`src/rtl/control_sequencer_if.sv`:
```
// control_sequencer_if
//   Bundles the sequencer's instruction/handshake inputs and every control
//   strobe it drives into the datapath and memory.
//   master : the sequencer (drives strobes, status, instr_count)
//   slave  : datapath / memory side (drives ir, mem_ready, stop)
//   Signals:
//     ir[31:0]         instruction register contents
//     mem_ready        memory done (read data valid / write accepted)
//     stop             pause request, honoured at the fetch boundary
//     reg_in/reg_out   one-hot register file load / drive enables
//     PCout..Cout      single-bit bus and register strobes
//     ALUselect[3:0]   ALU operation code
//     mem_read/write   memory request, held until mem_ready
//     run              executing (0 while paused or halted)
//     illegal_op       pulse in T3 for an undefined opcode
//     mem_timeout      sticky memory-timeout flag
//     instr_count      retired instruction counter
interface control_sequencer_if #(
    parameter int CNT_W = 32
);
    logic [31:0]      ir;
    logic             mem_ready;
    logic             stop;
    logic [15:0]      reg_in;
    logic [15:0]      reg_out;
    logic             PCout, IncPC, MARin, MDRin, MDRread, MDRout, IRin, Yin;
    logic             Zin, Zlowout, Zhighout, HIin, HIout, LOin, LOout, Cout;
    logic [3:0]       ALUselect;
    logic             mem_read, mem_write;
    logic             run, illegal_op, mem_timeout;
    logic [CNT_W-1:0] instr_count;

    modport master (
        input  ir, mem_ready, stop,
        output reg_in, reg_out,
               PCout, IncPC, MARin, MDRin, MDRread, MDRout, IRin, Yin,
               Zin, Zlowout, Zhighout, HIin, HIout, LOin, LOout, Cout,
               ALUselect, mem_read, mem_write,
               run, illegal_op, mem_timeout, instr_count
    );

    modport slave (
        output ir, mem_ready, stop,
        input  reg_in, reg_out,
               PCout, IncPC, MARin, MDRin, MDRread, MDRout, IRin, Yin,
               Zin, Zlowout, Zhighout, HIin, HIout, LOin, LOout, Cout,
               ALUselect, mem_read, mem_write,
               run, illegal_op, mem_timeout, instr_count
    );
endinterface

```
`src/rtl/control_sequencer.sv`:
```
// control_sequencer
//   Multi-cycle control unit. Fetches through PC/MAR/MDR/IR (T0..T2), decodes
//   the IR and sequences execute steps T3..T7, then returns to T0. Memory
//   accesses wait on mem_ready with an optional timeout that halts the core.
//   Ports:
//     clock  rising-edge clock
//     clear  asynchronous active-low reset
//     bus    control_sequencer_if.master (instruction, handshake, strobes,
//            run/illegal_op/mem_timeout status, instr_count)
//   Parameters:
//     WAIT_LIMIT  max cycles waiting for mem_ready (0 = wait forever)
//     CNT_W       width of instr_count
module control_sequencer #(
    parameter int WAIT_LIMIT = 16,
    parameter int CNT_W      = 32
) (
    input  logic                clock,
    input  logic                clear,
    control_sequencer_if.master bus
);

    typedef enum logic [3:0] {T0, T1, T2, T3, T4, T5, T6, T7, HALT} state_t;

    localparam logic [4:0] OP_ADDI = 5'd8;
    localparam logic [4:0] OP_ANDI = 5'd9;
    localparam logic [4:0] OP_ORI  = 5'd10;
    localparam logic [4:0] OP_MUL  = 5'd11;
    localparam logic [4:0] OP_DIV  = 5'd12;
    localparam logic [4:0] OP_NEG  = 5'd13;
    localparam logic [4:0] OP_NOT  = 5'd14;
    localparam logic [4:0] OP_LD   = 5'd15;
    localparam logic [4:0] OP_ST   = 5'd16;
    localparam logic [4:0] OP_MFHI = 5'd17;
    localparam logic [4:0] OP_MFLO = 5'd18;
    localparam logic [4:0] OP_HALT = 5'd20;

    localparam logic [3:0] ALU_ADD = 4'd0;
    localparam logic [3:0] ALU_AND = 4'd2;
    localparam logic [3:0] ALU_OR  = 4'd3;
    localparam logic [3:0] ALU_MUL = 4'd8;
    localparam logic [3:0] ALU_DIV = 4'd9;
    localparam logic [3:0] ALU_NEG = 4'd10;
    localparam logic [3:0] ALU_NOT = 4'd11;

    // Wait counter only has to reach WAIT_LIMIT-1.
    localparam int              WC_W        = (WAIT_LIMIT > 1) ? $clog2(WAIT_LIMIT) : 1;
    localparam int              WAIT_LAST_I = (WAIT_LIMIT > 0) ? WAIT_LIMIT - 1 : 0;
    localparam logic [WC_W-1:0] WAIT_LAST   = WC_W'(WAIT_LAST_I);
    localparam bit              WAIT_EN     = (WAIT_LIMIT != 0);

    typedef struct packed {
        logic [15:0] reg_in;
        logic [15:0] reg_out;
        logic        pc_out, inc_pc, mar_in, mdr_in, mdr_read, mdr_out, ir_in, y_in;
        logic        z_in, zlow_out, zhigh_out, hi_in, hi_out, lo_in, lo_out, c_out;
        logic [3:0]  alu;
        logic        mem_read, mem_write, illegal;
    } ctl_t;

    state_t           state, nxt;
    logic [WC_W-1:0]  wait_cnt;
    logic [CNT_W-1:0] count;
    logic             timeout_q;
    ctl_t             ctl, ctl_g;

    logic [4:0] op;
    logic [3:0] ra, rb, rc;
    logic [3:0] alu_op;
    logic       is_rtype, is_imm, is_muldiv, is_negnot, is_ld, is_st, is_mem;
    logic       is_wb, has_t4, is_mfhi, is_mflo, is_halt, is_illegal;
    logic       waiting, expire, retire;

    assign op = bus.ir[31:27];
    assign ra = bus.ir[26:23];
    assign rb = bus.ir[22:19];
    assign rc = bus.ir[18:15];

    assign is_rtype   = (op <= 5'd7);
    assign is_imm     = (op == OP_ADDI) || (op == OP_ANDI) || (op == OP_ORI);
    assign is_muldiv  = (op == OP_MUL) || (op == OP_DIV);
    assign is_negnot  = (op == OP_NEG) || (op == OP_NOT);
    assign is_ld      = (op == OP_LD);
    assign is_st      = (op == OP_ST);
    assign is_mem     = is_ld || is_st;
    assign is_mfhi    = (op == OP_MFHI);
    assign is_mflo    = (op == OP_MFLO);
    assign is_halt    = (op == OP_HALT);
    assign is_illegal = (op > OP_HALT);
    // ALU ops whose result goes back to ra at T5
    assign is_wb      = is_rtype || is_imm || is_negnot;
    assign has_t4     = is_wb || is_muldiv || is_mem;

    function automatic logic [15:0] onehot(input logic [3:0] idx);
        return 16'h0001 << idx;
    endfunction

    always_comb begin
        alu_op = ALU_ADD;
        if (is_rtype) begin
            alu_op = op[3:0];   // R-type opcodes share the ALU encoding
        end else begin
            case (op)
                OP_ANDI: alu_op = ALU_AND;
                OP_ORI:  alu_op = ALU_OR;
                OP_MUL:  alu_op = ALU_MUL;
                OP_DIV:  alu_op = ALU_DIV;
                OP_NEG:  alu_op = ALU_NEG;
                OP_NOT:  alu_op = ALU_NOT;
                default: alu_op = ALU_ADD;
            endcase
        end
    end

    // Memory wait states: fetch read, LD data read, ST data write.
    assign waiting = (state == T1) || ((state == T6) && is_ld) || ((state == T7) && is_st);
    // A ready on the last allowed cycle still completes the access.
    assign expire  = WAIT_EN && waiting && !bus.mem_ready && (wait_cnt == WAIT_LAST);

    always_comb begin
        nxt = T0;
        case (state)
            T0:      nxt = bus.stop ? T0 : T1;
            T1:      nxt = bus.mem_ready ? T2 : T1;
            T2:      nxt = T3;
            T3:      nxt = is_halt ? HALT : (has_t4 ? T4 : T0);
            T4:      nxt = has_t4 ? T5 : T0;
            T5:      nxt = (is_muldiv || is_mem) ? T6 : T0;
            T6: begin
                if (is_ld)      nxt = bus.mem_ready ? T7 : T6;
                else if (is_st) nxt = T7;
                else            nxt = T0;
            end
            T7:      nxt = (is_st && !bus.mem_ready) ? T7 : T0;
            HALT:    nxt = HALT;
            default: nxt = T0;
        endcase
        if (expire) nxt = HALT;
    end

    // An instruction retires when its last step hands back to fetch; a HALT
    // opcode retires on its way into HALT. Timeouts do not retire anything.
    assign retire = ((state == T3) && is_halt) ||
                    ((state != T0) && (state != T1) && (state != T2) &&
                     (state != HALT) && (nxt == T0));

    always_ff @(posedge clock or negedge clear) begin
        if (!clear) begin
            state     <= T0;
            wait_cnt  <= '0;
            count     <= '0;
            timeout_q <= 1'b0;
        end else begin
            state <= nxt;
            // Every wait state is entered from a non-wait state, so the
            // counter is already zero on entry.
            if (waiting && !bus.mem_ready && !expire) wait_cnt <= wait_cnt + 1'b1;
            else                                      wait_cnt <= '0;
            if (expire) timeout_q <= 1'b1;
            if (retire) count <= count + 1'b1;
        end
    end

    always_comb begin
        ctl = '0;
        case (state)
            T0: begin
                if (!bus.stop) begin
                    ctl.pc_out = 1'b1;
                    ctl.mar_in = 1'b1;
                    ctl.inc_pc = 1'b1;
                end
            end
            T1: begin
                ctl.mem_read = 1'b1;
                ctl.mdr_read = 1'b1;
                ctl.mdr_in   = 1'b1;
            end
            T2: begin
                ctl.mdr_out = 1'b1;
                ctl.ir_in   = 1'b1;
            end
            T3: begin
                if (is_illegal) begin
                    ctl.illegal = 1'b1;
                end else if (is_muldiv) begin
                    ctl.reg_out = onehot(ra);
                    ctl.y_in    = 1'b1;
                end else if (is_mfhi) begin
                    ctl.hi_out = 1'b1;
                    ctl.reg_in = onehot(ra);
                end else if (is_mflo) begin
                    ctl.lo_out = 1'b1;
                    ctl.reg_in = onehot(ra);
                end else if (is_wb || is_mem) begin
                    ctl.reg_out = onehot(rb);
                    ctl.y_in    = 1'b1;
                end
            end
            T4: begin
                if (has_t4) begin
                    ctl.z_in = 1'b1;
                    ctl.alu  = alu_op;
                    if (is_rtype)              ctl.reg_out = onehot(rc);
                    else if (is_imm || is_mem) ctl.c_out   = 1'b1;
                    else                       ctl.reg_out = onehot(rb);
                end
            end
            T5: begin
                if (has_t4) ctl.zlow_out = 1'b1;
                if (is_wb)          ctl.reg_in = onehot(ra);
                else if (is_muldiv) ctl.lo_in  = 1'b1;
                else if (is_mem)    ctl.mar_in = 1'b1;
            end
            T6: begin
                if (is_muldiv) begin
                    ctl.zhigh_out = 1'b1;
                    ctl.hi_in     = 1'b1;
                end else if (is_ld) begin
                    ctl.mem_read = 1'b1;
                    ctl.mdr_read = 1'b1;
                    ctl.mdr_in   = 1'b1;
                end else if (is_st) begin
                    // MDR loads from the bus, not from memory
                    ctl.reg_out = onehot(ra);
                    ctl.mdr_in  = 1'b1;
                end
            end
            T7: begin
                if (is_ld) begin
                    ctl.mdr_out = 1'b1;
                    ctl.reg_in  = onehot(ra);
                end else if (is_st) begin
                    ctl.mem_write = 1'b1;
                end
            end
            default: ctl = '0;
        endcase
    end

    // Strobes drop the moment clear goes low, not only at the next edge.
    assign ctl_g = clear ? ctl : '0;

    assign bus.reg_in      = ctl_g.reg_in;
    assign bus.reg_out     = ctl_g.reg_out;
    assign bus.PCout       = ctl_g.pc_out;
    assign bus.IncPC       = ctl_g.inc_pc;
    assign bus.MARin       = ctl_g.mar_in;
    assign bus.MDRin       = ctl_g.mdr_in;
    assign bus.MDRread     = ctl_g.mdr_read;
    assign bus.MDRout      = ctl_g.mdr_out;
    assign bus.IRin        = ctl_g.ir_in;
    assign bus.Yin         = ctl_g.y_in;
    assign bus.Zin         = ctl_g.z_in;
    assign bus.Zlowout     = ctl_g.zlow_out;
    assign bus.Zhighout    = ctl_g.zhigh_out;
    assign bus.HIin        = ctl_g.hi_in;
    assign bus.HIout       = ctl_g.hi_out;
    assign bus.LOin        = ctl_g.lo_in;
    assign bus.LOout       = ctl_g.lo_out;
    assign bus.Cout        = ctl_g.c_out;
    assign bus.ALUselect   = ctl_g.alu;
    assign bus.mem_read    = ctl_g.mem_read;
    assign bus.mem_write   = ctl_g.mem_write;
    assign bus.illegal_op  = ctl_g.illegal;
    // run reads 1 while reset is held (the reset state is "executing from T0")
    assign bus.run         = !clear || ((state != HALT) && !((state == T0) && bus.stop));
    assign bus.mem_timeout = timeout_q;
    assign bus.instr_count = count;

endmodule

```
`src/flat_wrapper.sv`:
```
// flat-port wrapper written by rule: the top's interface ports become plain ports
module control_sequencer_flat 
#(
    parameter int WAIT_LIMIT = 16,
    parameter int CNT_W      = 32
)
  (clock, clear, bus_ir, bus_mem_ready, bus_stop, bus_reg_in, bus_reg_out, bus_PCout, bus_IncPC, bus_MARin, bus_MDRin, bus_MDRread, bus_MDRout, bus_IRin, bus_Yin, bus_Zin, bus_Zlowout, bus_Zhighout, bus_HIin, bus_HIout, bus_LOin, bus_LOout, bus_Cout, bus_ALUselect, bus_mem_read, bus_mem_write, bus_run, bus_illegal_op, bus_mem_timeout, bus_instr_count);
  control_sequencer_if #(.CNT_W(CNT_W)) bus_i ();
  input  logic clock;
  input  logic clear;
  input wire logic [$bits(bus_i.ir)-1:0] bus_ir;
  input wire logic [$bits(bus_i.mem_ready)-1:0] bus_mem_ready;
  input wire logic [$bits(bus_i.stop)-1:0] bus_stop;
  output wire logic [$bits(bus_i.reg_in)-1:0] bus_reg_in;
  output wire logic [$bits(bus_i.reg_out)-1:0] bus_reg_out;
  output wire logic [$bits(bus_i.PCout)-1:0] bus_PCout;
  output wire logic [$bits(bus_i.IncPC)-1:0] bus_IncPC;
  output wire logic [$bits(bus_i.MARin)-1:0] bus_MARin;
  output wire logic [$bits(bus_i.MDRin)-1:0] bus_MDRin;
  output wire logic [$bits(bus_i.MDRread)-1:0] bus_MDRread;
  output wire logic [$bits(bus_i.MDRout)-1:0] bus_MDRout;
  output wire logic [$bits(bus_i.IRin)-1:0] bus_IRin;
  output wire logic [$bits(bus_i.Yin)-1:0] bus_Yin;
  output wire logic [$bits(bus_i.Zin)-1:0] bus_Zin;
  output wire logic [$bits(bus_i.Zlowout)-1:0] bus_Zlowout;
  output wire logic [$bits(bus_i.Zhighout)-1:0] bus_Zhighout;
  output wire logic [$bits(bus_i.HIin)-1:0] bus_HIin;
  output wire logic [$bits(bus_i.HIout)-1:0] bus_HIout;
  output wire logic [$bits(bus_i.LOin)-1:0] bus_LOin;
  output wire logic [$bits(bus_i.LOout)-1:0] bus_LOout;
  output wire logic [$bits(bus_i.Cout)-1:0] bus_Cout;
  output wire logic [$bits(bus_i.ALUselect)-1:0] bus_ALUselect;
  output wire logic [$bits(bus_i.mem_read)-1:0] bus_mem_read;
  output wire logic [$bits(bus_i.mem_write)-1:0] bus_mem_write;
  output wire logic [$bits(bus_i.run)-1:0] bus_run;
  output wire logic [$bits(bus_i.illegal_op)-1:0] bus_illegal_op;
  output wire logic [$bits(bus_i.mem_timeout)-1:0] bus_mem_timeout;
  output wire logic [$bits(bus_i.instr_count)-1:0] bus_instr_count;
  assign bus_i.ir = bus_ir;
  assign bus_i.mem_ready = bus_mem_ready;
  assign bus_i.stop = bus_stop;
  assign bus_reg_in = bus_i.reg_in;
  assign bus_reg_out = bus_i.reg_out;
  assign bus_PCout = bus_i.PCout;
  assign bus_IncPC = bus_i.IncPC;
  assign bus_MARin = bus_i.MARin;
  assign bus_MDRin = bus_i.MDRin;
  assign bus_MDRread = bus_i.MDRread;
  assign bus_MDRout = bus_i.MDRout;
  assign bus_IRin = bus_i.IRin;
  assign bus_Yin = bus_i.Yin;
  assign bus_Zin = bus_i.Zin;
  assign bus_Zlowout = bus_i.Zlowout;
  assign bus_Zhighout = bus_i.Zhighout;
  assign bus_HIin = bus_i.HIin;
  assign bus_HIout = bus_i.HIout;
  assign bus_LOin = bus_i.LOin;
  assign bus_LOout = bus_i.LOout;
  assign bus_Cout = bus_i.Cout;
  assign bus_ALUselect = bus_i.ALUselect;
  assign bus_mem_read = bus_i.mem_read;
  assign bus_mem_write = bus_i.mem_write;
  assign bus_run = bus_i.run;
  assign bus_illegal_op = bus_i.illegal_op;
  assign bus_mem_timeout = bus_i.mem_timeout;
  assign bus_instr_count = bus_i.instr_count;
  control_sequencer #(.WAIT_LIMIT(WAIT_LIMIT), .CNT_W(CNT_W)) u_core (.clock(clock), .clear(clear), .bus(bus_i));
endmodule
```
`config.mk`:
```
export PLATFORM = asap7
export DESIGN_NAME = control_sequencer_flat
export DESIGN_NICKNAME = d
export VERILOG_FILES = /design/src/rtl/control_sequencer_if.sv /design/src/rtl/control_sequencer.sv /design/src/flat_wrapper.sv
export SDC_FILE = /design/constraint.sdc
export NUM_CORES = 1
export LEC_CHECK = 0
export BUFFER_PORTS_ARGS = -buffer_cell BUFx2_ASAP7_75t_R
export CORE_ASPECT_RATIO = 0.75
export CORE_MARGIN = 1.5
export CORE_UTILIZATION = 49
export CORNER = TC
export CTS_BUF_LIST = BUFx2_ASAP7_75t_R
export CTS_CLUSTER_DIAMETER = 15
export CTS_CLUSTER_SIZE = 20
export DETAILED_ROUTE_END_ITERATION = 10
export PLACE_DENSITY = 0.8
export SLEW_MARGIN = 20
export SYNTH_ARGS = -nofsm -noshare
export SYNTH_HDL_FRONTEND = slang
export SYNTH_SLANG_ARGS = --single-unit
```
`constraint.sdc`:
```
# times in ps, capacitances in fF
create_clock -name clock -period 405 [get_ports clock]
set_clock_uncertainty 5 [all_clocks]
set_input_delay 40.5 -clock clock [delete_from_list [all_inputs] [get_ports clock]]
set_output_delay 40.5 -clock clock [all_outputs]
set_load 2 [all_outputs]
```
`asap7_excerpts/config.mk`:
```
# Some lines of asap7/config.mk
# A value set with ?= is a default, which the design's own settings replace.
export DONT_USE_CELLS          = *x1p*_ASAP7* *xp*_ASAP7*
export DONT_USE_CELLS          += SDF* ICG*
export IO_PLACER_H             ?= M4
export IO_PLACER_V             ?= M5
export PLACE_DENSITY ?= 0.60
export MIN_ROUTING_LAYER       ?= M2
export MIN_CLK_ROUTING_LAYER   ?= M4
export MAX_ROUTING_LAYER       ?= M7
```
`asap7_excerpts/tech.lef`:
```
# Some lines of asap7/lef/asap7_tech_1x_201209.lef
LAYER M1
  TYPE ROUTING ;
  DIRECTION VERTICAL ;
  PITCH 0.036 ;
  WIDTH 0.018 ;
END M1
LAYER M2
  TYPE ROUTING ;
  DIRECTION HORIZONTAL ;
  WIDTH 0.018 ;
  PITCH 0.045 0.036 ;
END M2
LAYER M3
  TYPE ROUTING ;
  DIRECTION VERTICAL ;
  PITCH 0.036 ;
  WIDTH 0.018 ;
END M3
LAYER M4
  TYPE ROUTING ;
  DIRECTION HORIZONTAL ;
  PITCH 0.048 ;
  WIDTH 0.024 ;
END M4
LAYER M5
  TYPE ROUTING ;
  DIRECTION VERTICAL ;
  PITCH 0.048 ;
  WIDTH 0.024 ;
END M5
LAYER M6
  TYPE ROUTING ;
  DIRECTION HORIZONTAL ;
  PITCH 0.064 ;
  WIDTH 0.032 ;
END M6
LAYER M7
  TYPE ROUTING ;
  DIRECTION VERTICAL ;
  PITCH 0.064 ;
  WIDTH 0.032 ;
  TYPE ROUTING ;
  DIRECTION VERTICAL ;
END M7
# Some lines of asap7/lef/asap7sc7p5t_28_R_1x_220121a.lef
SITE asap7sc7p5t
  CLASS CORE ;
  SIZE 0.054 BY 0.270 ;
END asap7sc7p5t
```
`asap7_excerpts/setRC.tcl`:
```
# Some lines of asap7/setRC.tcl
# Resistance in kohm and capacitance in fF, per um of wire. Final timing uses extracted values instead.
set_layer_rc -layer M2 -resistance 4.62311E-02 -capacitance 1.84542E-01
set_layer_rc -layer M3 -resistance 3.63251E-02 -capacitance 1.53955E-01
set_layer_rc -layer M4 -resistance 2.03083E-02 -capacitance 1.89434E-01
set_layer_rc -layer M5 -resistance 1.93005E-02 -capacitance 1.71593E-01
set_layer_rc -layer M6 -resistance 1.18619E-02 -capacitance 1.76146E-01
set_layer_rc -layer M7 -resistance 1.25311E-02 -capacitance 1.47030E-01
set_wire_rc -signal -resistance 3.23151E-02 -capacitance 1.73323E-01
set_wire_rc -clock -resistance 5.13971E-02 -capacitance 1.44549E-01
```
`asap7_excerpts/cells.lib`:
```
/* Parts of the Liberty data used for synthesis and timing (excerpt, values as in the source). It
   holds, for a selection of cell families, the type with the most total area after synthesis of run
   1. Some cells of the worst setup path after layout of run 1 are included. Some of that path's
   arcs have their delay table, in full. Of an arc's conditions, only those that set its delay on
   the path are kept. The other tables are samples, cut to their first index points. Units and
   nominal conditions, the same in each file, are given once. Everything else is left out. */
/* asap7/lib/NLDM/asap7sc7p5t_AO_RVT_TT_nldm_211120.lib.gz */
library (asap7sc7p5t_AO_RVT_TT_nldm_211120) {
  delay_model : table_lookup;
  capacitive_load_unit (1,ff);
  leakage_power_unit : "1pW";
  time_unit : "1ps";
  voltage_unit : "1V";
  input_threshold_pct_fall : 50;
  input_threshold_pct_rise : 50;
  nom_temperature : 25;
  nom_voltage : 0.7;
  output_threshold_pct_fall : 50;
  output_threshold_pct_rise : 50;
  slew_lower_threshold_pct_fall : 10;
  slew_lower_threshold_pct_rise : 10;
  slew_upper_threshold_pct_fall : 90;
  slew_upper_threshold_pct_rise : 90;
  operating_conditions (PVT_0P7V_25C) {
    process : 1;
    temperature : 25;
    voltage : 0.7;
  }
  lu_table_template (delay_template_7x7_x1) {
    variable_1 : input_net_transition;
    variable_2 : total_output_net_capacitance;
  }
  cell (AO222x2_ASAP7_75t_R) {
    area : 0.17496;
    leakage_power () {
      value : 205.099;
    }
    pin (Y) {
      direction : output;
      function : "(A1 * A2) + (B1 * B2) + (C1 * C2)";
    }
    pin (A1) {
      direction : input;
      capacitance : 0.547959;
    }
    pin (A2) {
      direction : input;
      capacitance : 0.514666;
    }
    pin (B1) {
      direction : input;
      capacitance : 0.544398;
    }
    pin (B2) {
      direction : input;
      capacitance : 0.499046;
    }
    pin (C1) {
      direction : input;
      capacitance : 0.589144;
    }
    pin (C2) {
      direction : input;
      capacitance : 0.545787;
    }
  }
  cell (AO32x1_ASAP7_75t_R) {
    area : 0.11664;
    pin (Y) {
      direction : output;
      function : "(A1 * A2 * A3) + (B1 * B2)";
      timing () {
        related_pin : "B2";
        timing_sense : positive_unate;
        timing_type : combinational;
        when : "(A1 * A2 * !A3 * B1)";
        cell_rise (delay_template_7x7_x1) {
          index_1 ("5, 10, 20, 40, 80, 160, 320");
          index_2 ("0.72, 1.44, 2.88, 5.76, 11.52, 23.04, 46.08");
          values ( \
            "22.6965, 26.6416, 33.3191, 45.265, 68.1687, 113.601, 204.324", \
            "23.8189, 27.7718, 34.4384, 46.3885, 69.2966, 114.725, 205.456", \
            "26.075, 30.023, 36.6939, 48.6538, 71.5708, 117.01, 207.738", \
            "30.0345, 34.0447, 40.776, 52.785, 75.7383, 121.17, 211.9", \
            "36.021, 40.1772, 47.0888, 59.2653, 82.3312, 127.814, 218.505", \
            "44.5226, 48.9554, 56.1078, 68.466, 91.602, 137.29, 228.046", \
            "55.4938, 60.3708, 68.0421, 80.8343, 104.246, 149.85, 240.488" \
          );
        }
      }
    }
    pin (A1) {
      direction : input;
      capacitance : 0.502399;
    }
    pin (A2) {
      direction : input;
      capacitance : 0.416872;
    }
    pin (A3) {
      direction : input;
      capacitance : 0.465327;
    }
    pin (B1) {
      direction : input;
      capacitance : 0.443051;
    }
    pin (B2) {
      direction : input;
      capacitance : 0.401133;
    }
  }
}
/* asap7/lib/NLDM/asap7sc7p5t_INVBUF_RVT_TT_nldm_220122.lib.gz */
library (asap7sc7p5t_INVBUF_RVT_TT_nldm_211120) {
  cell (INVx1_ASAP7_75t_R) {
    area : 0.04374;
    leakage_power () {
      value : 51.1588;
    }
    pin (Y) {
      direction : output;
      function : "!A";
    }
    pin (A) {
      direction : input;
      capacitance : 0.619928;
    }
  }
}
/* asap7/lib/NLDM/asap7sc7p5t_SEQ_RVT_TT_nldm_220123.lib */
library (asap7sc7p5t_SEQ_RVT_TT_nldm_220123) {
  power_lut_template (passive_power_template_7x1) {
    variable_1 : input_transition_time;
  }
  cell (DFFASRHQNx1_ASAP7_75t_R) {
    area : 0.37908;
    leakage_power () {
      value : 288.555;
    }
    pin (QN) {
      direction : output;
      function : "IQN";
    }
    pin (CLK) {
      direction : input;
      capacitance : 0.462899;
      internal_power () {
        when : "(!D * !RESETN * !SETN * !QN)";
        rise_power (passive_power_template_7x1) {
          index_1 ("5, 10, 20");
          values ( \
            "0.267014, 0.264108, 0.259228" \
          );
        }
      }
    }
    pin (D) {
      direction : input;
      capacitance : 0.561679;
    }
    pin (RESETN) {
      direction : input;
      capacitance : 0.73979;
    }
    pin (SETN) {
      direction : input;
      capacitance : 1.07945;
    }
    ff (IQN,IQNN) {
      clear : "!SETN";
      clocked_on : "CLK";
      next_state : "!D";
      preset : "!RESETN";
    }
  }
}
/* asap7/lib/NLDM/asap7sc7p5t_SIMPLE_RVT_TT_nldm_211120.lib.gz */
library (asap7sc7p5t_SIMPLE_RVT_TT_nldm_211120) {
  lu_table_template (delay_template_7x7_x1) {
    variable_1 : input_net_transition;
    variable_2 : total_output_net_capacitance;
  }
  power_lut_template (power_template_7x7_x1) {
    variable_1 : input_transition_time;
    variable_2 : total_output_net_capacitance;
  }
  cell (AND2x2_ASAP7_75t_R) {
    area : 0.08748;
    leakage_power () {
      value : 149.786;
    }
    pin (Y) {
      direction : output;
      function : "(A * B)";
      internal_power () {
        related_pin : "B";
        rise_power (power_template_7x7_x1) {
          index_1 ("5, 10, 20");
          index_2 ("1.44, 2.88, 5.76");
          values ( \
            "0.175097, 0.183024, 0.191141", \
            "0.171715, 0.179555, 0.187858", \
            "0.165623, 0.170173, 0.177414" \
          );
        }
      }
    }
    pin (A) {
      direction : input;
      capacitance : 0.483326;
    }
    pin (B) {
      direction : input;
      capacitance : 0.526322;
    }
  }
  cell (OR4x1_ASAP7_75t_R) {
    area : 0.10206;
    pin (Y) {
      direction : output;
      function : "(A) + (B) + (C) + (D)";
      timing () {
        related_pin : "D";
        timing_sense : positive_unate;
        timing_type : combinational;
        cell_fall (delay_template_7x7_x1) {
          index_1 ("5, 10, 20, 40, 80, 160, 320");
          index_2 ("0.72, 1.44, 2.88, 5.76, 11.52, 23.04, 46.08");
          values ( \
            "36.674, 40.7448, 47.3437, 58.3922, 78.1093, 115.792, 190.54", \
            "37.6846, 41.7428, 48.3407, 59.393, 79.099, 116.809, 191.546", \
            "39.549, 43.6281, 50.2253, 61.2706, 80.98, 118.685, 193.412", \
            "42.9612, 47.0284, 53.5922, 64.6341, 84.3385, 122.039, 196.768", \
            "47.8582, 52.0525, 58.8766, 70.0989, 89.9795, 127.712, 202.461", \
            "54.7942, 59.236, 66.3184, 77.8726, 98.0583, 136.125, 210.858", \
            "65.7483, 70.5089, 78.165, 90.1969, 110.737, 148.931, 224.166" \
          );
        }
      }
    }
    pin (A) {
      direction : input;
      capacitance : 0.596175;
    }
    pin (B) {
      direction : input;
      capacitance : 0.551855;
    }
    pin (C) {
      direction : input;
      capacitance : 0.547777;
    }
    pin (D) {
      direction : input;
      capacitance : 0.567232;
    }
  }
  cell (XNOR2x2_ASAP7_75t_R) {
    area : 0.16038;
    leakage_power () {
      value : 236.537;
    }
    pin (Y) {
      direction : output;
      function : "(A * B) + (!A * !B)";
    }
    pin (A) {
      direction : input;
      capacitance : 0.972655;
    }
    pin (B) {
      direction : input;
      capacitance : 0.940348;
    }
  }
}
```
======== Yosys cells after proc, flatten, opt, wreduce, memory -nomap -nowiden ========
Cells that the tools add are included.
W data, S select, Z words.
operators by class
  add/sub/neg operators ................... 2
  reduce and logical (&&, ||, !) cells .... 36
  equal/unequal tests ..................... 24
  magnitude comparators ................... 2
  shift-type cells ........................ 3
  multiplexer cells ....................... 80
operator list
  kind                     count
  $mux W16                 15
  $pmux W16 S3             2
  $mux W55                 1
  $shl A1 B4 Y16 const A   3
  $eq A5 B4 Y1 const B     8
  $mux W1                  37
  $pmux W4 S9              1
  $add A32 B1 Y32 const B  1
  $mux W32                 1
  $pmux W4 S6              1
  $eq A5 B5 Y1 const B     4
  $mux W4                  5
  $mux W3                  6
  $eq A4 B3 Y1 const B     4
  $logic_or A1 B1 Y1       16
  $logic_and A1 B1 Y1      13
  $mux W2                  5
  $mux W5                  2
  $eq A4 B2 Y1 const B     2
  $eq A4 B4 Y1 const B     2
  $logic_not A4 Y1         2
  $pmux W1 S2              3
  $gt A5 B5 Y1 const B     1
  $le A5 B3 Y1 const B     1
  other kinds (8)          11
word-level totals
  logic and storage cells ................. 151
  bits of input ports ..................... 36
  register bits ........................... 41
  output and inout bits ................... 89

======== Depth between registers and ports, before layout ========
Gate-level depths: netlist of run 1.
  depth in word-level cells ............... 14
  gate-level depth with buffers ........... 10
  depth with buffers taken out ............ 8

======== Worst setup path before layout of run 1 ========
OpenSTA, ideal clock, no wires.
  path type ............................... flip-flop to flip-flop
  start ................................... register u_core.count[5] (netlist: u_core.bus.instr_count[5])
  end ..................................... register u_core.count[29] (netlist: u_core.bus.instr_count[29])
  setup time .............................. 26.5 ps
  cell stages (with the launch flop) ...... 9
  clock period less this slack ............ 398.6 ps
  arrival ................................. 367.1 ps
  setup slack ............................. 6.4 ps
  cells stage by stage .................... DFFASRHQNx1 -> OR3x1 -> OR4x1 -> OR4x2 -> OR4x2 -> NOR2x2 -> OAI21x1 -> OR4x1 -> XNOR2x1
between the ends
  cells in the longest elaborated chain, start to end .. 1
ends and longest elaborated chain
  element                   line                      text
  start: declaration        control_sequencer.sv:62   logic [CNT_W-1:0] count;
  start signal: assignment  control_sequencer.sv:159  if (retire) count <= count + 1'b1;
  $add A32 B1 Y32           control_sequencer.sv:159
Every way passes these cells.
A chain may end at the register's enable or synchronous reset.

======== Worst setup path after layout of run 1 ========
  start ................................... register u_core.state[1]
  end ..................................... output port bus_reg_out[5]
between the ends
  cells in the longest elaborated chain, start to end .. 3
  elaborated cells on any way between the ends .. 5
  those cells by class .................... eq/ne: 3; mux: 2
ends and longest elaborated chain
  element                                              line                      text
  start: declaration                                   control_sequencer.sv:60   state_t state, nxt;
  start signal: assignment                             control_sequencer.sv:153  state <= nxt;
  $eq A4 B3 Y1 / $eq A4 B2 Y1 (equally long branches)  control_sequencer.sv:165  case (state)
  $pmux W16 S3 *                                       control_sequencer.sv:165
  $mux W55 *                                           control_sequencer.sv:241  assign ctl_g = clear ? ctl : '0;
  end: declaration                                     flat_wrapper.sv:15        output wire logic [$bits(bus_i.reg_out)-1:0] bus_reg_out;
Mark *: on every way between the ends. The rest lies on a longest branch, timed or not.

======== Use of the excerpt's cells after synthesis of run 1 ========
instances and area
  library cell      count  total area (um2)
  DFFASRHQNx1       41     15.542
  AND2x2            71     6.211
  XNOR2x2           22     3.528
  AO222x2           16     2.799
  INVx1             59     2.581
  AO32x1            17     1.983
  OR4x1             17     1.735
  other types (29)  182    18.254
  all cells         425    52.634

======== Worst setup path after layout of run 1, arc by arc ========
With extracted wires. A load is pins plus wire; the timer also models wire resistance, so a delay can differ from the table's value at that load.
start of the path
  path type ............................... flip-flop to output port
  launch clock arrival .................... 52.3 ps
arc by arc
  library cell  arc      edges       wire delay to the input (ps)  input transition (ps)  fanout  load (fF)  arc delay (ps)  arrival at the output (ps)
  DFFASRHQNx1   CLK->QN  rise->fall  0.0                           34.7                   3       3.62       79.7            132.0
  BUFx3         A->Y     fall->fall  0.4                           44.2                   2       1.77       29.6            162.1
  OR4x1         D->Y     fall->fall  0.2                           10.1                   2       1.52       42.1            204.4
  INVx1         A->Y     fall->rise  0.2                           19.9                   2       1.64       16.0            220.5
  AO32x1        B2->Y    rise->rise  0.2                           19.5                   4       3.96       40.7            261.5
  AND3x2        A->Y     rise->rise  0.7                           42.1                   4       2.62       40.6            302.7
  AO222x2       A2->Y    rise->rise  0.3                           20.3                   1       1.28       29.6            332.6
  AND2x4        B->Y     rise->rise  0.1                           13.6                   1       1.43       19.5            352.2
  BUFx6f        A->Y     rise->rise  0.1                           9.6                    1       2.50       15.8            368.1
at the end point
  arrival ................................. 368.7 ps
  data required time ...................... 359.5 ps
  setup slack ............................. -9.2 ps

==> results of run 1 <==
[cell type report]
class | instances | share of cell area, %
multi-input combinational | 302 | 49.1
inverter | 60 | 3.90
clock buffer | 5 | 0.528
tie | 41 | 2.60
tap | 64 | 2.70
sequential | 41 | 22.5
timing repair buffer | 145 | 18.4
clock inverter | 3 | 0.253
[worst paths after layout]
path / start / end / cells past startpoint
min in group clock: bus_mem_ready / u_core.wait_cnt[3] / 4
worst min-delay path: clear / u_core.bus.instr_count[4] / 3
worst max-delay path: u_core.state[1] / bus_reg_out[5] / 8
max in group asynchronous: clear / u_core.bus.mem_timeout / 3
worst max register to register: u_core.state[1] / u_core.bus.instr_count[16] / 10
worst min register to register: u_core.bus.mem_timeout / u_core.bus.mem_timeout / 1
[power breakdown]
| group | internal (mW) | total, mW | switching (mW) |
|---|---|---|---|
| Combinational | 0.142 | 0.294 | 0.151 |
| Clock | 0.0146 | 0.0539 | 0.0393 |
| Sequential | 0.131 | 0.150 | 0.0193 |
[tightest hold or removal path, cell delays in order]
cell and delay, ps:
BUFx2 14, BUFx2 20, BUFx6f 38
[kinds of logic after synthesis]
| family | after synthesis | share of synthesized area, % |
|---|---|---|
| other cells | 1 | 0.0831 |
| compound gates | 82 | 19.5 |
| flops | 41 | 29.5 |
| xor+xnor | 27 | 8.31 |
| buf+inv | 83 | 8.28 |
| simple gates | 191 | 34.3 |
[flip-flops by register name, indices dropped and copies added, names as in the netlist]
register and flops:
u_core.wait_cnt 4, u_core.bus.mem_timeout 1, u_core.state 4, u_core.bus.instr_count 32
[Yosys cell counts, types with 3 or more instances]
master | number | area, um2
AND2x2 | 71 | 6.21
INVx1 | 59 | 2.58
DFFASRHQNx1 | 41 | 15.5
AND3x1 | 32 | 2.80
XNOR2x2 | 22 | 3.53
BUFx2 | 20 | 1.46
AO32x1 | 17 | 1.98
NOR2x1 | 17 | 1.49
OR4x1 | 17 | 1.74
AO222x2 | 16 | 2.80
OR3x1 | 16 | 1.40
AO21x1 | 15 | 1.31
OAI21x1 | 13 | 1.52
OA21x2 | 10 | 1.02
AND4x1 | 9 | 0.919
NAND2x1 | 9 | 0.787
OR5x1 | 6 | 0.700
AOI211x1 | 3 | 0.525
AOI21x1 | 3 | 0.350
BUFx3 | 3 | 0.262
OR2x2 | 3 | 0.262
OR4x2 | 3 | 0.350
XNOR2x1 | 3 | 0.525
[what timing repair did]
item / 4_1_cts / 5_1_grt
setup buffers: 8 / 10
hold buffers: 0 / 1
hold endpoints to repair: 0 / 12
cloned: 0 / 2
resized for setup: 11 / 65
setup endpoints to repair: 32 / 52
pin swaps: 13 / 37
[cell usage in the layout, fill, tap and decap left out, types with 14 or more instances in the layout]
master	count
INVx1	55
BUFx2	83
AND2x2	60
OR4x1	17
BUFx3	47
DFFASRHQNx1	41
TIEHIx1	41
AO222x2	16
AND3x1	28
BUFx6f	20
XNOR2x2	22
AO32x1	17
OR3x1	15
AO21x1	14
[stage by stage]
stage	hold WS [ps]	setup TNS, ps
5_1_grt	13.3	-369
3_5_place_dp	52.0	0
2_1_floorplan	14.3	0
3_3_place_gp	51.2	0
6_report	16.0	-61.4
4_1_cts	1.27	-25.2
[layer usage]
metal	GRT usage, %	vias up	wire, um
M7	0	-	0
M6	0	0	0
M5	1.95	0	42
M4	3.12	76	193
M3	16.7	429	659
M2	21.1	2559	499
M1	-	1794	-
==> flow_summary.json, run 1 <==
{
  "slew_headroom_pct": 71.0,
  "maxSlewViolCount": 0,
  "final_nets": 632,
  "worstPathArrival_ps": 369,
  "leakage_nw": 68.2,
  "endpoint_kind": "output pin",
  "start_kind": "flip-flop",
  "postSynthCellCount": 425,
  "hold_viol": 0,
  "area.growth.synth_to_final_pct": 31.3,
  "synthDistinctLibCells": 36,
  "path_buf_inv": 3,
  "yosysWarningCount": 1,
  "row_count": 32,
  "die_x_um": 15.0,
  "critPathTopFamily": "simple AND/OR/NAND/NOR gates",
  "io_pins": 125,
  "fmax_mhz": 2410,
  "path_cells": "BUFx3, OR4x1, INVx1, AO32x1, AND3x2, AO222x2, AND2x4, BUFx6f",
  "vias": 4858,
  "fp.dieH_um": 12.0,
  "power-per-cell-area_nw_per_um2": 7200,
  "worstSkewPairLatency_ps": 56,
  "hp-class": "input port to asynchronous set/reset pin",
  "ant_nets": 0,
  "clk_path_buf_depth": 2,
  "synth.ff_latch_count": 41,
  "syn_area_um2": 52.6,
  "initial_core_util_pct": 51.0,
  "timing.final.crit_share_pct": 102,
  "nFillCells": 565,
  "seqCellArea_um2": 15.5,
  "critPathKind": "flip-flop to output pin",
  "cts_tree": "done",
  "cts-htree-levels": 2,
  "failed_checks": "negative setup slack",
  "dieArea_um2": 179,
  "design.core.area_um2": 103,
  "finalNonFillerCells": 661,
  "insertedDiodeCount": 0,
  "clk_pin_slew_ps": 41,
  "critical_path.max_fanout": 4,
  "cts_buffers": 5,
  "post-route-min-period_ps": 414,
  "layout_setup_ws_ps": -9.16,
  "run_status": "complete, but fails checks",
  "critPathSlowestCell": "DFFASRHQNx1",
  "clkSinkCount": 41,
  "drt-pass1-iter-count": 4,
  "place_ws_ps": 15.6,
  "multi_input_area_um2": 33.9,
  "root_buffer": "BUFx2",
  "grt_pass1_wl_mm": 2.14,
  "drc_errors": 0,
  "async_flop_share_pct": 100,
  "ys_seq_area_share_pct": 29.5,
  "portBuffers": 109,
  "place.gp.congestion": 0.565,
  "tightest_slew_ps": 92.9,
  "synth_top_flop_cell": "DFFASRHQNx1",
  "ir_drop_mv": 2.06,
  "rsz0062_at_grt": "true",
  "wire_per_inst_um": 2.11,
  "groute.usage.overall_pct": 8.79,
  "first_iter_violations": 196,
  "wirelength_mm": 1.40,
  "dp.cells": 634,
  "overflow": 0,
  "syn-mean-instance-area_um2": 0.124,
  "crit_required_ps": 360,
  "setup_viol": 12,
  "via_per_inst": 7.35,
  "drive_gt1_share_pct": 51.3,
  "grt_max_degree": 58,
  "place_hpwl_mm": 1.05,
  "r2r_setup_slack_ps": -7,
  "total_power_mw": 0.497,
  "fin_util_pct": 67.0,
  "fin_area_um2": 69.1,
  "critPathMaxStageDelay_ps": 80,
  "grt_pass1_vias": 4274,
  "placed_area_um2": 64.3,
  "maxCapViolations": 0
}
(Power assumes the default switching activity.)
==> run 2, diff against run 1 <==
Settings changed: CORE_ASPECT_RATIO 0.75 to default.
==> run 2 against run 1 <==
Compared with the run above: the flow still finishes with violations (negative setup slack); via count is 0.41% lower; cell count grew 1.2%; register-to-register slack better by 11 ps; clock power is 7.8% higher; die area shrank 0.35%; hold slack better by 4.1 ps; final area increased by 0.87%; sequential share of layout area is 0.19 points lower; largest cell class unchanged; largest power group unchanged; highest routed layer unchanged.
==> flow_summary.json, run 2 (same netlist as run 1, synthesis figures left out) <==
{
  "run_status": "complete, but fails checks",
  "critPathKind": "flip-flop to output pin",
  "initial_core_util_pct": 51.1,
  "hold_buffers": 0,
  "design.core.area_um2": 103,
  "ant_nets": 0,
  "cp-startpoint": "u_core.state[2]",
  "drt-pass1-iter-count": 3,
  "leakage_nw": 69.0,
  "clk_pin_slew_ps": 40,
  "layout_setup_ws_ps": -3.35,
  "fmax_mhz": 2450,
  "area.growth.synth_to_final_pct": 32.4,
  "crit_required_ps": 360,
  "critical_path.max_fanout": 4,
  "hold_viol": 0,
  "place.gp.congestion": 0.542,
  "failed_checks": "negative setup slack",
  "place_ws_ps": 13.7,
  "first_iter_violations": 131,
  "cts_tree": "done",
  "placed_area_um2": 64.2,
  "post-route-min-period_ps": 408,
  "rr_startpoint": "u_core.state[3]",
  "finalNonFillerCells": 669,
  "layout_commonest_cell": "BUFx2",
  "vias": 4838,
  "r2r_setup_slack_ps": 3,
  "final_cell_mix": "91 x BUFx2, 58 x AND2x2, 55 x INVx1, 41 x DFFASRHQNx1, 41 x TIEHIx1",
  "timing.final.crit_share_pct": 101,
  "grt_max_degree": 57,
  "portBuffers": 109,
  "maxCapViolations": 0,
  "multi_input_area_um2": 34.2,
  "grt_pass1_wl_mm": 2.11,
  "final_nets": 630,
  "largest_register_ffs": 32,
  "overflow": 0,
  "ff2ff_path_depth": 9,
  "critPathMaxStageDelay_ps": 77,
  "hp-class": "input port to asynchronous set/reset pin",
  "clk_path_buf_depth": 2,
  "ir_drop_mv": 4.91,
  "start_kind": "flip-flop",
  "endpoint_kind": "output pin",
  "worstPathArrival_ps": 363,
  "root_buffer": "BUFx2",
  "regToRegEndpoint": "u_core.bus.instr_count[3]",
  "tightest_slew_ps": 171,
  "place_hpwl_mm": 1.03,
  "wirelength_mm": 1.39,
  "nFillCells": 505,
  "dp.cells": 641,
  "groute.usage.overall_pct": 8.74,
  "fp.dieH_um": 13.4,
  "fin_tns_setup_ps": -10.4,
  "cts_buffers": 5,
  "seqCellArea_um2": 15.5,
  "dieArea_um2": 179,
  "cts-htree-levels": 2,
  "insertedDiodeCount": 0,
  "grt_pass1_vias": 4249,
  "power-per-cell-area_nw_per_um2": 7180,
  "wire_per_inst_um": 2.07,
  "via_per_inst": 7.23,
  "clkSinkCount": 41,
  "drive_gt1_share_pct": 50.6,
  "path_cells": "BUFx3, OR4x1, AOI211x1, AOI211x1, OR3x2, NOR2x2, AND3x1, BUFx3",
  "die_x_um": 13.4,
  "setup_viol": 10,
  "rsz0062_at_grt": "true",
  "fin_area_um2": 69.7,
  "worstSkewPairLatency_ps": 55,
  "drc_errors": 0,
  "slew_headroom_pct": 46.5,
  "io_pins": 125,
  "total_power_mw": 0.501,
  "critPathSlowestCell": "DFFASRHQNx1",
  "row_count": 37,
  "maxSlewViolCount": 0
}
[run 2: layout make-up]
class	instances	area share [%]
inverter	60	3.87
clock buffer	6	0.628
multi-input combinational	302	49.1
tie	41	2.57
timing repair buffer	143	18.2
sequential	41	22.3
tap	74	3.10
clock inverter	2	0.251
[run 2: layer usage]
| layer | GRT usage [%] | wire (um) | vias to the layer above |
|---|---|---|---|
| M7 | 0 | 0 | - |
| M3 | 18.1 | 708 | 446 |
| M2 | 19.3 | 455 | 2528 |
| M4 | 2.71 | 169 | 73 |
| M5 | 2.30 | 53 | 0 |
| M1 | - | - | 1791 |
| M6 | 0 | 0 | 0 |
[run 2: how the worst max path moves through the flow]
stage | depth (start not counted) | endpoint
2_1_floorplan | 8 | u_core.bus.instr_count[29]
3_3_place_gp | 8 | u_core.bus.instr_count[29]
3_5_place_dp | 8 | u_core.bus.instr_count[16]
4_1_cts | 8 | bus_reg_in[13]
5_1_grt | 8 | bus_reg_out[4]
6_report | 8 | bus_reg_in[13]
[run 2: worst max-delay path, delay by kind of cell, from the launching register on]
| family | cells | cell delay, ps |
|---|---|---|
| AND/OR/NAND/NOR | 4 | 143 |
| flip-flops | 1 | 77 |
| buffers and inverters | 2 | 50 |
| AO/OA/AOI/OAI | 2 | 35 |
[run 2: what timing repair did]
action	CTS	global route
cloned	0	2
pin swaps	21	20
setup buffers	11	7
setup endpoints to repair	32	54
resized for setup	28	46
[run 2: through the flow]
step           util (%)  hold WS, ps
6_report           67.6         20.1
3_5_place_dp       62.3         51.2
2_1_floorplan         -         14.3
5_1_grt            67.6         24.3
4_1_cts            64.5         24.0
3_3_place_gp       62.3         50.8
[run 2: report_power, final]
part | internal (mW) | switching [mW] | total, mW
registers | 0.131 | 0.0201 | 0.151
logic | 0.142 | 0.150 | 0.292
clock network | 0.0177 | 0.0404 | 0.0581
==> run 3, diff against run 2 <==
Settings changed: CAP_MARGIN from default to 20, SETUP_SLACK_MARGIN from default to 20.0.
==> run 3 against run 2 <==
Compared with the run above: wire length up 0.22%; the flow still finishes with violations (negative setup slack); critical path type unchanged; fmax fell by 1.1%; utilization up 1.2 points; total power is 4.1% higher; sequential power barely moved.
==> flow_summary.json, run 3 (same netlist as run 1, synthesis figures left out) <==
{
  "run_status": "complete, but fails checks",
  "failed_checks": "negative setup slack",
  "crit_required_ps": 360,
  "fp.dieH_um": 13.4,
  "regToRegEndpoint": "u_core.bus.instr_count[16]",
  "cts-htree-levels": 2,
  "final_nets": 643,
  "worstPathArrival_ps": 368,
  "drc_errors": 0,
  "total_power_mw": 0.521,
  "worstSkewPairLatency_ps": 56,
  "layout_commonest_cell": "BUFx2",
  "insertedDiodeCount": 0,
  "fin_util_pct": 68.9,
  "clk_pin_slew_ps": 38,
  "place_hpwl_mm": 1.02,
  "fmax_mhz": 2420,
  "grt_pass1_vias": 4367,
  "cts_tree": "done",
  "portBuffers": 109,
  "row_count": 37,
  "critical_path.max_fanout": 5,
  "cts_buffers": 5,
  "post-route-min-period_ps": 413,
  "clkSinkCount": 41,
  "leakage_nw": 71.3,
  "overflow": 0,
  "wirelength_mm": 1.39,
  "maxCapViolations": 0,
  "via_per_inst": 7.11,
  "dieArea_um2": 179,
  "endpoint_kind": "output pin",
  "grt_max_degree": 38,
  "ff2ff_path_depth": 9,
  "layout_setup_ws_ps": -8.06,
  "ir_drop_mv": 5.20,
  "start_kind": "flip-flop",
  "grt_pass1_wl_mm": 2.12,
  "drt-pass1-iter-count": 4,
  "maxSlewViolCount": 0,
  "design.core.area_um2": 103,
  "place.gp.congestion": 0.554,
  "final_cell_mix": "89 x BUFx2, 58 x INVx1, 54 x AND2x2, 45 x BUFx3",
  "setup_viol": 14,
  "hp-class": "input port to asynchronous set/reset pin",
  "rr_startpoint": "u_core.state[2]",
  "largest_register_ffs": 32,
  "wire_per_inst_um": 2.04,
  "tightest_slew_ps": 115,
  "fin_tns_setup_ps": -46.4,
  "drive_gt1_share_pct": 50.8,
  "power-per-cell-area_nw_per_um2": 7350,
  "clk_path_buf_depth": 2,
  "groute.usage.overall_pct": 8.80,
  "area.growth.synth_to_final_pct": 34.8,
  "rsz0062_at_grt": "true",
  "initial_core_util_pct": 51.1,
  "ant_nets": 0,
  "critPathKind": "flip-flop to output pin",
  "hold_viol": 0,
  "io_pins": 125,
  "first_iter_violations": 125,
  "slew_headroom_pct": 64.0,
  "die_x_um": 13.4,
  "timing.final.crit_share_pct": 102,
  "root_buffer": "BUFx2",
  "vias": 4847,
  "r2r_setup_slack_ps": 6
}
run 3: how the worst max path moves through the flow:
stage	startpoint	end	cells after the start
floorplan	u_core.bus.instr_count[5]	u_core.bus.instr_count[29]	8
detailed placement	u_core.state[0]	u_core.bus.instr_count[4]	9
finish	u_core.state[2]	bus_reg_in[13]	8
global route	u_core.state[1]	bus_reg_in[13]	8
global placement	u_core.state[0]	u_core.bus.instr_count[4]	9
CTS	u_core.state[2]	bus_reg_in[5]	8
run 3: power breakdown:
part / total [mW] / internal [mW] / switching (mW)
registers: 0.150 / 0.131 / 0.0198
logic: 0.315 / 0.157 / 0.158
clock network: 0.0556 / 0.0166 / 0.0390
total: 0.521 / 0.305 / 0.217
run 3: metal layers:
metal	vias to the layer above	wire length [um]	global-route usage, %
M6	0	0	0
M3	365	726	18.7
M1	1819	-	-
M2	2585	448	18.6
M4	78	154	2.64
M7	-	0	0
M5	0	59	2.64
run 3: final cells by class:
type	count	area [um2]
timing repair buffer	155	13.9
fill	485	32.1
tie	41	1.79
clock buffer	6	0.437
inverter	60	2.68
multi-input combinational	303	34.3
sequential	41	15.5
clock inverter	2	0.131
tap	74	2.16
run 3: metrics by stage:
step / instances / hold WS, ps / instance area, um2 / worst slack, ps
detailed placement: 642 / 47.9 / 64.3 / 14.5
global placement: 642 / 47.9 / 64.3 / 19.6
CTS: 666 / 0.264 / 68.6 / -1.85
finish: 682 / 14.1 / 70.9 / -8.06
global route: 682 / 13.9 / 70.9 / -17.8
floorplan: 465 / 14.3 / 54.4 / 9.13
run 3: worst max-delay path: stages (launching register included):
cell,delay (ps)
DFFASRHQNx1,78
BUFx3,31
OR4x1,41
AOI211x1,20
AOI211x1,16
OR3x2,51
NOR2x1,24
AND3x1,27
BUFx2,22
run 3: what timing repair did:
action | CTS | global route
resized for setup | 64 | 21
hold buffers | 2 | 1
endpoints found under the setup margin | 54 | 63
pin swaps | 25 | 31
setup buffers | 13 | 13
hold endpoints to repair | 4 | 1
cloned | 1 | 2
